File: src/rtl/usart_pkg.sv
// Shared types and helpers for the USART transmitter.
// The PARITY state exists only when USART_TX_PARITY_EN is defined.
package usart_pkg;

  typedef enum logic [2:0] {
    IDLE,
    START,
    DATA,
`ifdef USART_TX_PARITY_EN
    PARITY,
`endif
    STOP
  } tx_state_e;

  // Integer divide: any fractional remainder is dropped.
  function automatic int clks_per_bit(input int clk_freq, input int baud_rate);
    return clk_freq / baud_rate;
  endfunction

endpackage

File: src/rtl/usart_tx_fifo.sv
// Synchronous transmit FIFO with full/empty tracking and a registered ready flag.
// ready mirrors "not full" for the next occupancy, so it is held low in reset.
module usart_tx_fifo #(
  parameter int WIDTH = 8,
  parameter int DEPTH = 4
) (
  input  logic             clk,
  input  logic             reset,
  input  logic             push,
  input  logic [WIDTH-1:0] push_data,
  input  logic             pop,
  output logic [WIDTH-1:0] pop_data,
  output logic             ready,
  output logic             empty
);

  localparam int AW = $clog2(DEPTH);
  localparam logic [AW:0] FULL_CNT = (AW+1)'(DEPTH);

  logic [WIDTH-1:0] mem_q [DEPTH];
  logic [WIDTH-1:0] mem_d [DEPTH];
  logic [AW-1:0]    wr_ptr_q, wr_ptr_d;
  logic [AW-1:0]    rd_ptr_q, rd_ptr_d;
  logic [AW:0]      count_q, count_d;
  logic             ready_q, ready_d;
  logic             do_push, do_pop;

  // Acceptance uses the registered ready, which reflects the occupancy before any same-cycle pop.
  assign do_push  = push && ready_q;
  assign do_pop   = pop && (count_q != '0);
  assign pop_data = mem_q[rd_ptr_q];
  assign empty    = (count_q == '0);
  assign ready    = ready_q;

  always_comb begin
    mem_d    = mem_q;
    wr_ptr_d = wr_ptr_q;
    rd_ptr_d = rd_ptr_q;
    count_d  = count_q;
    if (do_push) begin
      mem_d[wr_ptr_q] = push_data;
      wr_ptr_d        = wr_ptr_q + AW'(1);
    end
    if (do_pop) begin
      rd_ptr_d = rd_ptr_q + AW'(1);
    end
    if (do_push && !do_pop) begin
      count_d = count_q + (AW+1)'(1);
    end else if (!do_push && do_pop) begin
      count_d = count_q - (AW+1)'(1);
    end
    ready_d = (count_d != FULL_CNT);
  end

  always_ff @(posedge clk or negedge reset) begin
    if (!reset) begin
      mem_q    <= '{default: '0};
      wr_ptr_q <= '0;
      rd_ptr_q <= '0;
      count_q  <= '0;
      ready_q  <= 1'b0;
    end else begin
      mem_q    <= mem_d;
      wr_ptr_q <= wr_ptr_d;
      rd_ptr_q <= rd_ptr_d;
      count_q  <= count_d;
      ready_q  <= ready_d;
    end
  end

endmodule

File: src/rtl/usart_tx.sv
// Buffered USART transmitter: start bit, DATA_BIT data bits LSB first, stop bit.
// Define USART_TX_PARITY_EN to add a parity bit (even, or odd with PARITY_ODD=1).
module usart_tx
  import usart_pkg::*;
#(
  parameter int CLK_FREQ   = 100000000,
  parameter int BAUD_RATE  = 115200,
  parameter int DATA_BIT   = 8,
  parameter int FIFO_DEPTH = 4
`ifdef USART_TX_PARITY_EN
  ,
  parameter int PARITY_ODD = 0
`endif
) (
  input  logic       clk,
  input  logic       reset,
  input  logic [7:0] tx_data,
  input  logic       tx_valid,
  output logic       tx_ready,
  output logic       tx,
  output logic       busy
);

  localparam int CLKS_PER_BIT = clks_per_bit(CLK_FREQ, BAUD_RATE);
  localparam int CNT_W        = $clog2(CLKS_PER_BIT + 1);
  localparam int IDX_W        = $clog2(DATA_BIT);
  localparam logic [CNT_W-1:0] LAST_CNT = CNT_W'(CLKS_PER_BIT - 1);
  localparam logic [IDX_W-1:0] LAST_IDX = IDX_W'(DATA_BIT - 1);
`ifdef USART_TX_PARITY_EN
  localparam logic [7:0] DATA_MASK = 8'((1 << DATA_BIT) - 1);
`endif

  tx_state_e        state_q, state_d;
  logic [CNT_W-1:0] cnt_q, cnt_d;
  logic [IDX_W-1:0] idx_q, idx_d;
  logic [7:0]       shift_q, shift_d;
  logic             tx_q, tx_d;
  logic             busy_q, busy_d;
  logic             fifo_pop, fifo_empty, fifo_ready, bit_done;
  logic [7:0]       fifo_data;
`ifdef USART_TX_PARITY_EN
  logic             parity_q, parity_d;
`endif

  usart_tx_fifo #(
    .WIDTH(8),
    .DEPTH(FIFO_DEPTH)
  ) u_fifo (
    .clk      (clk),
    .reset    (reset),
    .push     (tx_valid),
    .push_data(tx_data),
    .pop      (fifo_pop),
    .pop_data (fifo_data),
    .ready    (fifo_ready),
    .empty    (fifo_empty)
  );

  assign bit_done = (cnt_q == LAST_CNT);
  assign tx_ready = fifo_ready;
  assign tx       = tx_q;
  assign busy     = busy_q;

  // tx is registered from the current state, so the line trails the FSM by one cycle.
  always_comb begin
    state_d  = state_q;
    cnt_d    = cnt_q;
    idx_d    = idx_q;
    shift_d  = shift_q;
    tx_d     = 1'b1;
    fifo_pop = 1'b0;
`ifdef USART_TX_PARITY_EN
    parity_d = parity_q;
`endif
    if (state_q != IDLE) begin
      cnt_d = bit_done ? '0 : cnt_q + CNT_W'(1);
    end
    case (state_q)
      IDLE: begin
        if (!fifo_empty) begin
          fifo_pop = 1'b1;
          state_d  = START;
        end
      end
      START: begin
        tx_d = 1'b0;
        if (bit_done) begin
          state_d = DATA;
          idx_d   = '0;
        end
      end
      DATA: begin
        tx_d = shift_q[0];
        if (bit_done) begin
          shift_d = shift_q >> 1;
          if (idx_q == LAST_IDX) begin
            idx_d = '0;
`ifdef USART_TX_PARITY_EN
            state_d = PARITY;
`else
            state_d = STOP;
`endif
          end else begin
            idx_d = idx_q + IDX_W'(1);
          end
        end
      end
`ifdef USART_TX_PARITY_EN
      PARITY: begin
        tx_d = parity_q;
        if (bit_done) begin
          state_d = STOP;
        end
      end
`endif
      STOP: begin
        tx_d = 1'b1;
        if (bit_done) begin
          if (!fifo_empty) begin
            fifo_pop = 1'b1;
            state_d  = START;
          end else begin
            state_d = IDLE;
          end
        end
      end
      default: state_d = IDLE;
    endcase
    if (fifo_pop) begin
      shift_d = fifo_data;
`ifdef USART_TX_PARITY_EN
      parity_d = (^(fifo_data & DATA_MASK)) ^ (PARITY_ODD != 0);
`endif
    end
    busy_d = (state_q != IDLE) || !fifo_empty;
  end

  always_ff @(posedge clk or negedge reset) begin
    if (!reset) begin
      state_q  <= IDLE;
      cnt_q    <= '0;
      idx_q    <= '0;
      shift_q  <= '0;
      tx_q     <= 1'b1;
      busy_q   <= 1'b0;
`ifdef USART_TX_PARITY_EN
      parity_q <= 1'b0;
`endif
    end else begin
      state_q  <= state_d;
      cnt_q    <= cnt_d;
      idx_q    <= idx_d;
      shift_q  <= shift_d;
      tx_q     <= tx_d;
      busy_q   <= busy_d;
`ifdef USART_TX_PARITY_EN
      parity_q <= parity_d;
`endif
    end
  end

endmodule

File: config.mk
export PLATFORM = ihp-sg13g2
export DESIGN_NAME = usart_tx
export DESIGN_NICKNAME = d
export VERILOG_FILES = /design/src/rtl/usart_pkg.sv /design/src/rtl/usart_tx_fifo.sv /design/src/rtl/usart_tx.sv
export SDC_FILE = /design/constraint.sdc
export NUM_CORES = 1
export LEC_CHECK = 0
export BUFFER_PORTS_ARGS = -buffer_cell sg13g2_buf_2
export CAP_MARGIN = 20
export CELL_PAD_IN_SITES_DETAIL_PLACEMENT = 1
export CELL_PAD_IN_SITES_GLOBAL_PLACEMENT = 2
export CORE_UTILIZATION = 46
export CTS_BUF_LIST = sg13g2_buf_8
export DETAILED_ROUTE_END_ITERATION = 12
export PLACE_DENSITY = 0.88
export SETUP_SLACK_MARGIN = 0.2
export SYNTH_ARGS = -nofsm -noshare
export SYNTH_HDL_FRONTEND = slang
export SYNTH_SLANG_ARGS = --single-unit
File: constraint.sdc
create_clock -name clk -period 1.2 [get_ports clk]
set_input_delay 0 -clock clk [delete_from_list [all_inputs] [get_ports clk]]
set_output_delay 0 -clock clk [all_outputs]
set_load 0.01 [all_outputs]
# --- After elaboration in Yosys (flattened, before gate mapping) ---
# Cells that the tools add are included.
op_classes:
  mux: 27
  add_sub_neg: 6
  n_reduce_logical: 19
  magnitude_cmp: 3
  eq_ne: 11
  bitwise_logic: 2
ops:
  columns: ["cell", "n"]
  rows:
  - ["8-bit two-way mux", 6]
  - ["32-bit bitwise mux", 1]
  - ["3-bit two-way mux", 10]
  - ["8-bit binary-select mux with 2-bit select", 1]
  - ["8-bit demux with 2-bit select", 1]
  - ["3-bit one-hot mux with 4 select lines", 1]
  - ["10-bit by 1-bit adder with 10-bit output (second input constant)", 1]
  - ["10-bit equality test (second input constant)", 1]
  - ["10-bit two-way mux", 1]
  - ["2-bit inequality test (second input constant)", 5]
  - ["3-bit by 1-bit adder with 3-bit output (second input constant)", 2]
  - ["3-bit by 2-bit equality test with 1-bit output (second input constant)", 2]
  - ["3-bit >= comparator (second input constant)", 2]
  - ["3-bit logical NOT", 2]
  - ["2-bit NOT with 3-bit output", 2]
  - ["3-bit one-hot mux with 2 select lines", 1]
  - ["2-bit nonzero test", 3]
  - ["3-bit nonzero test", 2]
  - ["1-bit logical AND", 5]
  - ["5-bit AND reduction", 1]
  - ["2-bit by 1-bit adder with 2-bit output (second input constant)", 2]
  - ["1-bit one-hot mux with 2 select lines", 2]
  - ["3-bit by 1-bit equality test with 1-bit output (second input constant)", 1]
  - ["3-bit equality test (second input constant)", 1]
  - ["other kinds (8)", 12]
totals:
  elab_cells: 82
  inputBits: 11
  reg_bits: 66
  output_inout_bits: 3

# --- Logic depth before layout (Yosys ltp) ---
# Gate-level depths: netlist (run 1).
depth:
  word_depth: 9
  depth_mapped: 8
  mapped_depth_nobuf: 5

# --- Cells and area by module ---
# From an unflattened synthesis (run 1), not the netlist that was laid out.
hier_totals:
  cells_unflattened: 242
  area_unflattened_um2: 5561.1
by_module_without_submodules:
  columns: ["module", "n_inst", "cells_each", "area_per_inst_um2", "seq_area_each_um2"]
  rows:
  - ["usart_tx_fifo", 1, 124, 3305.8, 1959.6]
  - ["usart_tx", 1, 118, 2255.3, 1224.7]

# --- Worst setup path after synthesis (run 1) ---
# OpenSTA, ideal clock, no wires.
synth_path:
  kind: "register to register"
  startpoint: "reg cnt_q[5]"
  endpoint: "reg u_fifo.ready_q, in the netlist u_fifo.ready"
  period_less_slack_ns: 1.124
  stages_incl_launch_ff: 8
  arrival_ns: 0.986
  setup_ns: 0.138
  required_ns: 1.062
  path_buffers: 2
  setup_slack_ns: 0.076
  cell_sequence: "dfrbpq_1 and2_2 and4_1 a22oi_1 buf_8 buf_16 xor2_1 a221oi_1"
synth_between:
  elab_chain_cells: 8
  elab_cells_between_ends: 10
  classes_between: "eq/ne (2); mux (4); reduce/logical (4)"
synth_rtl:
  columns: ["item", "line_no", "rtl"]
  rows:
  - ["start, declared", "usart_tx.sv:34", "logic [CNT_W-1:0] cnt_q, cnt_d;"]
  - ["start signal, assigned", "usart_tx.sv:151", "cnt_q <= cnt_d;"]
  - ["10-bit equality test *", "usart_tx.sv:59", "assign bit_done = (cnt_q == LAST_CNT);"]
  - ["1-bit two-way mux *", "usart_tx.sv:118", "if (bit_done) begin"]
  - ["1-bit one-hot mux with 2 select lines *", "usart_tx.sv:78", "case (state_q)"]
  - ["1-bit logical AND *", "usart_tx_fifo.sv:30", "assign do_pop = pop && (count_q != '0);"]
  - ["1-bit logical AND or 1-bit logical NOT (tied branches)", "usart_tx_fifo.sv:49, usart_tx_fifo.sv:47", null]
  - ["3-bit two-way mux or 1-bit logical AND (tied branches)", "usart_tx_fifo.sv:49, usart_tx_fifo.sv:47", null]
  - ["3-bit two-way mux *", "usart_tx_fifo.sv:47", "if (do_push && !do_pop) begin"]
  - ["3-bit inequality test *", "usart_tx_fifo.sv:52", "ready_d = (count_d != FULL_CNT);"]
  - ["net u_fifo.ready_d", "usart_tx_fifo.sv:25", "logic ready_q, ready_d;"]
  - ["end signal, assigned", "usart_tx_fifo.sv:67", "ready_q <= ready_d;"]
  - ["end, declared", "usart_tx_fifo.sv:25", null]
# The timed path passes the listed nets; every way through them passes the cells marked *.
# A chain may end at the register's enable or synchronous reset.

# --- Worst setup path after layout (run 1) ---
layout_path:
  startpoint: "reg cnt_q[6]"
  endpoint: "reg cnt_q[5]"
layout_between:
  elab_chain_cells: 2
layout_rtl:
  columns: ["item", "line_no", "rtl"]
  rows:
  - ["10-bit equality test", "usart_tx.sv:59", null]
  - ["10-bit two-way mux", "usart_tx.sv:76", "cnt_d = bit_done ? '0 : cnt_q + CNT_W'(1);"]
# Every way passes these cells.

==> results of run 1 <==
sequential cells by signal, indices dropped and copies added, names as in the netlist:
signal,flops
busy,1
idx_q,3
shift_q,8
state_q,2
tx,1
u_fifo.ready,1
u_fifo.count_q,3
cnt_q,10
u_fifo.wr_ptr_q,2
u_fifo.mem_q,32
u_fifo.rd_ptr_q,2
worst max-delay path by stage:
stage	start	endpoint	slack, ns	cells after the start
detailed placement	u_fifo.count_q[0]	shift_q[7]	-0.06	6
global placement	u_fifo.count_q[1]	shift_q[7]	0.01	6
CTS	cnt_q[6]	u_fifo.count_q[1]	0.03	7
global route	cnt_q[8]	u_fifo.count_q[0]	-0.03	7
floorplan	cnt_q[8]	u_fifo.ready	0.1	7
finish	cnt_q[6]	cnt_q[5]	0.03	8
critical path, cell delays in order, from the launching register on:
cell      delay [ns]
dfrbpq_1        0.18
and2_2          0.11
buf_2           0.09
nand4_1         0.20
buf_1           0.12
buf_1           0.08
nor2_2          0.07
o21ai_1         0.08
mux2_1          0.13
timing repair:
| item | 4_1_cts | 5_1_grt |
|---|---|---|
| hold buffers | 8 | 0 |
| endpoints found under the hold margin | 30 | 0 |
| resized for setup | 16 | 16 |
| pin swaps | 9 | 9 |
| setup buffers | 16 | 13 |
| endpoints found under the setup margin | 34 | 45 |
cell usage after synthesis:
master / n
buf_4: 1
mux2_1: 48
a221oi_1: 2
nand2_2: 1
mux4_1: 8
dfrbpq_1: 65
a21oi_1: 11
nand2b_1: 3
nor2_2: 2
inv_1: 8
buf_8: 1
and2_1: 5
nand4_1: 4
or2_1: 1
nor3_2: 2
buf_2: 1
o21ai_1: 10
nand3_1: 6
a22oi_1: 3
a21o_1: 1
nor3_1: 6
xor2_1: 4
buf_1: 6
xnor2_1: 11
nor2b_1: 2
and4_1: 2
nor4_1: 3
nor2_1: 10
nand2_1: 12
buf_16: 1
and2_2: 1
nor2b_2: 2
cells by family after synthesis:
family,synth area share [%]
AOI/OAI and AO/OA,4.73
xor gates and xnor gates,3.89
and+or+nand+nor,10.3
DFF,56.9
muxes,21.0
buffers and inverters,3.21
area by class of cell:
cell class                      instances  area [um^2]
Clock buffer                           17          401
Sequential cell                        65         3200
Multi-Input combinational cell        160         2340
Inverter                                8         43.5
Fill cell                             701         4700
Clock inverter                         15         81.6
Timing Repair Buffer                   94          873
report_power, final:
part	internal, mW	switching [mW]	total, mW
Sequential	3.79	0.254	4.04
Clock	1.07	0.639	1.71
Combinational	0.689	0.404	1.09
routing by layer:
layer	wire length (um)	vias up	share of wire (%)	global-route usage [%]
Metal2	5390	1020	56	16.0
Metal1	-	1157	-	-
Metal4	264	0	2.8	0.480
Metal3	3900	46	41	9.81
Metal5	0	-	0	0
stage by stage:
step / instances / setup slack [ns]
final: 359 / 0.0305
after detailed placement: 290 / -0.0578
after global routing: 359 / -0.0277
after global placement: 290 / 0.0142
after CTS: 346 / 0.0304
after floorplan: 243 / 0.0992
==> results.toml, run 1 <==
[run_status]
status = "finished with violations"
violations = "max-fanout violations"

[floorplanning]
die_area_um2 = 21100
start_util_pct = 48.1
core_area_um2 = 11600
fp-row-count = 28
fp.dieH_um = 145
taps = 0
die_x_um = 145
io_pins = 14

[setup_path]
start_kind = "register"
reg2reg_to = "cnt_q[5]"
arrival_ns = 1.27
critPathMaxFanout = 4
worstReg2RegStart = "cnt_q[6]"
r2r_cells = 8
crit_required_ns = 1.30
rrSetupSlack_ns = 0.03
crit_type = "reg -> reg"
cp-end-kind = "register"

[final_layout]
finalNetCount = 357
final_cell_mix = "dfrbpq_1 (59), buf_1 (55), mux2_1 (48)"
post-route-util_pct = 59.6
final_common_cell = "dfrbpq_1"
antenna_cells = 0
final_area_um2 = 6930
drive_gt1_share_pct = 22.6
area_delta_synth_final_pct = 23.9

[power]
p_per_area_nw_per_um2 = 986
ir_drop_uv = 12900
totalPowerFinal_mw = 6.84
p_leak_nw = 305

[logic_synthesis]
synth.area.top_cells = "dfrbpq_1 (57%), mux2_1 (16%), mux4_1 (5.4%), xnor2_1 (2.9%), a21oi_1 (1.8%)"
yosys_warnings = 1
synth_top_area_share_pct = 56.9
synth_area_um2 = 5600
syn_nets = 254
ys_types = 32
synth_seq_cells = 65
synth_cells = 243
avgSynthCellArea_um2 = 23.0
yosysTopAreaCell = "dfrbpq_1"
ys_seq_area_share_pct = 56.9

[place]
port_buffers = 13
gp_congestion = 0.456
place_hpwl_um = 6160
placed_area_um2 = 5940

[global_routing]
grt_max_degree = 17
grt_usage_pct = 6.37
grt_pass1_vias = 2419
antenna_found_initial = 0
grt_first_pass_wirelength_um = 15000
overflow = 0

[drt]
wire_per_inst_um = 26.6
drtIter0Drc = 172
dr.pass1.iters = 4
ant_nets = 0
via_per_inst = 6.19
routed_wl_um = 9560
drc_errors = 0
vias = 2223

[min_path]
hp-class = "in -> async"

[timing]
setup_violations = 0
slew_headroom_pct = 90.6
fin_worst_skew_ns = 0.00879
drv_fanout = 1
min_period_ns = 1.17
hold_slack_ns = 0.0208
fin_crit_sh_pct = 97.5
rsz0062_at_grt = "true"
slew_viol_final = 0
tns_ns = 0
tightestPinTransition_ns = 0.235
fmax_ghz = 0.855
hold_viol_final = 0

[flow_run]
cap_violations = 0

[cts]
clk_latency_ns = 0.23
htreeDepth = 4
numCtsBuffers = 17
clockBufferDepth = 2
clk_pin_slew_worst_paths_ns = 0.03
clockRootBuffer = "buf_8"
cts_tree = "built"
clock_sinks = 65
No activity file was read; power rests on OpenSTA's default activity.
==> inputs of run 2 (changes only) <==
- HOLD_SLACK_MARGIN: unset -> 0.15
==> run 2 against run 1 <==
The flow still finishes with violations (max-fanout violations). Critical path depth fell by 1. Die area did not move. Clock power hardly changed. Cell area grew 0.60%. Utilization is 0.36 points higher. Power is 0.20% higher. Maximum frequency down 0.19%. Global-route usage stayed put.
==> results.toml, run 2 (synthesis gave the netlist of run 1 again) <==
[setup_path]
critPathMaxFanout = 7
cp-end-kind = "register"
start_kind = "register"
crit_required_ns = 1.31
r2r_cells = 7
rrSetupSlack_ns = 0.03
crit_type = "reg -> reg"
arrival_ns = 1.28
reg2reg_to = "shift_q[5]"
worstReg2RegStart = "cnt_q[8]"

[final_layout]
antenna_cells = 0
reg_top3 = "u_fifo.mem_q (32), cnt_q (10), shift_q (8)"
final_area_um2 = 6980
area_delta_synth_final_pct = 24.6
fin_cells = 361
post-route-util_pct = 60.0
final_cell_mix = "dfrbpq_1 (59), buf_1 (55), mux2_1 (48)"
drive_gt1_share_pct = 22.4
nFillCells = 697
final_common_cell = "dfrbpq_1"
largest_register_ffs = 32
top_register = "u_fifo.mem_q"
finalNetCount = 359

[place]
port_buffers = 13
gp_congestion = 0.456
placed_area_um2 = 5940
place_inst = 290
place_hpwl_um = 6160

[cts]
clk_latency_ns = 0.23
numCtsBuffers = 17
htreeDepth = 4
clock_sinks = 65
clockBufferDepth = 2
cts_tree = "built"
clockRootBuffer = "buf_8"
clk_pin_slew_worst_paths_ns = 0.03

[global_routing]
antenna_found_initial = 0
grt_first_pass_wirelength_um = 15000
grt_usage_pct = 6.37
grt_pass1_vias = 2418
overflow = 0
grt_max_degree = 17
metal3_usage_pct = 9.84
grtUsagemetal4_pct = 0.436
grt.busiest_layer = "Metal2"
grtUsagemetal2_pct = 16.0

[power]
ir_drop_uv = 12900
seqPwrFrac_pct = 59.0
switching_power_mw = 1.30
p_clk_share_pct = 24.9
p_leak_nw = 304
power_frac_comb_pct = 16.1
p_per_area_nw_per_um2 = 982
sw_frac_of_total_pct = 19.0
totalPowerFinal_mw = 6.85
p_int_mw = 5.55

[min_path]
worstHoldEndpoint = "shift_q[7]"
hold_depth = 2
hp-class = "reg -> reg"
min_from = "shift_q[7]"

[timing]
rsz0062_at_grt = "true"
drv_fanout = 1
tns_ns = 0
fin_worst_skew_ns = 0.00809
min_period_ns = 1.17
fmax_ghz = 0.853
tightestPinTransition_ns = 0.234
slew_viol_final = 0
setup_violations = 0
fin_crit_sh_pct = 97.6
slew_headroom_pct = 90.7
hold_viol_final = 0

[floorplanning]
die_x_um = 145
start_util_pct = 48.1
io_pins = 14
fp.dieH_um = 145
fp-row-count = 28
taps = 0
die_area_um2 = 21100
core_area_um2 = 11600

[drt]
ant_nets = 0
vias = 2220
routed_wl_um = 9570
wire_per_inst_um = 26.5
dr.pass1.iters = 4
drc_errors = 0
drtIter0Drc = 176
via_per_inst = 6.15

[flow_run]
cap_violations = 0

[run_status]
violations = "max-fanout violations"
status = "finished with violations"
run 2: changes by cell type in the layout (fill, tap and decap cells not counted):
cell           delta
buf_4             -1
buf_8             +1
dlygate4sd3_1     +2
run 2: cell type report:
| type | count | area, um^2 | area share (%) |
|---|---|---|---|
| inverter | 8 | 43.5 | 0.624 |
| multi-input combinational | 160 | 2340 | 33.6 |
| clock buffer | 17 | 401 | 5.75 |
| clock inverter | 15 | 81.6 | 1.17 |
| sequential | 65 | 3200 | 45.8 |
| timing repair buffer | 96 | 914 | 13.1 |
run 2: through the flow:
stage          setup WS (ns)  hold slack [ns]
2_1_floorplan         0.0992           0.0970
3_3_place_gp          0.0142            0.215
3_5_place_dp         -0.0578            0.218
4_1_cts               0.0304            0.308
5_1_grt              -0.0269            0.325
6_report              0.0283            0.305
run 2: worst max-delay path: stages (launching register included):
cell and delay (ns):
dfrbpq_2 0.19, nor2b_2 0.11, and4_2 0.22, a22oi_1 0.10, buf_2 0.11, buf_8 0.08
mux2_1 0.12, mux2_1 0.12
run 2: routing by layer:
metal / vias to the layer above / wire length (um) / part of all wire [%]
Metal5: - / 0 / 0
Metal4: 0 / 286 / 3.0
Metal3: 42 / 3900 / 41
Metal2: 1019 / 5380 / 56
Metal1: 1159 / - / -
run 2: worst max-delay path by stage:
stage                                 start  slack (ns)  depth (start not counted)                end
after floorplan                    cnt_q[8]         0.1                          7       u_fifo.ready
after global placement    u_fifo.count_q[1]        0.01                          6         shift_q[7]
after detailed placement  u_fifo.count_q[0]       -0.06                          6         shift_q[7]
after CTS                          cnt_q[6]        0.03                          7  u_fifo.count_q[1]
after global routing               cnt_q[8]       -0.03                          7  u_fifo.count_q[0]
final                              cnt_q[8]        0.03                          7         shift_q[5]
run 2: repair_timing:
action | 4_1_cts | 5_1_grt
resized for setup | 16 | 17
setup buffers | 16 | 13
setup endpoints to repair | 34 | 45
pin swaps | 9 | 9
hold buffers | 10 | 0
hold endpoints to repair | 41 | 0
run 2: power by group through the flow:
stage	Sequential (mW)	Clock (mW)	Combinational, mW
final	4.04	1.71	1.11
after floorplan	3.98	0	0.763
after global routing	4.10	1.83	1.21
after CTS	4.04	1.73	1.08
after global placement	4.03	0	1.00
after detailed placement	4.06	0	1.03
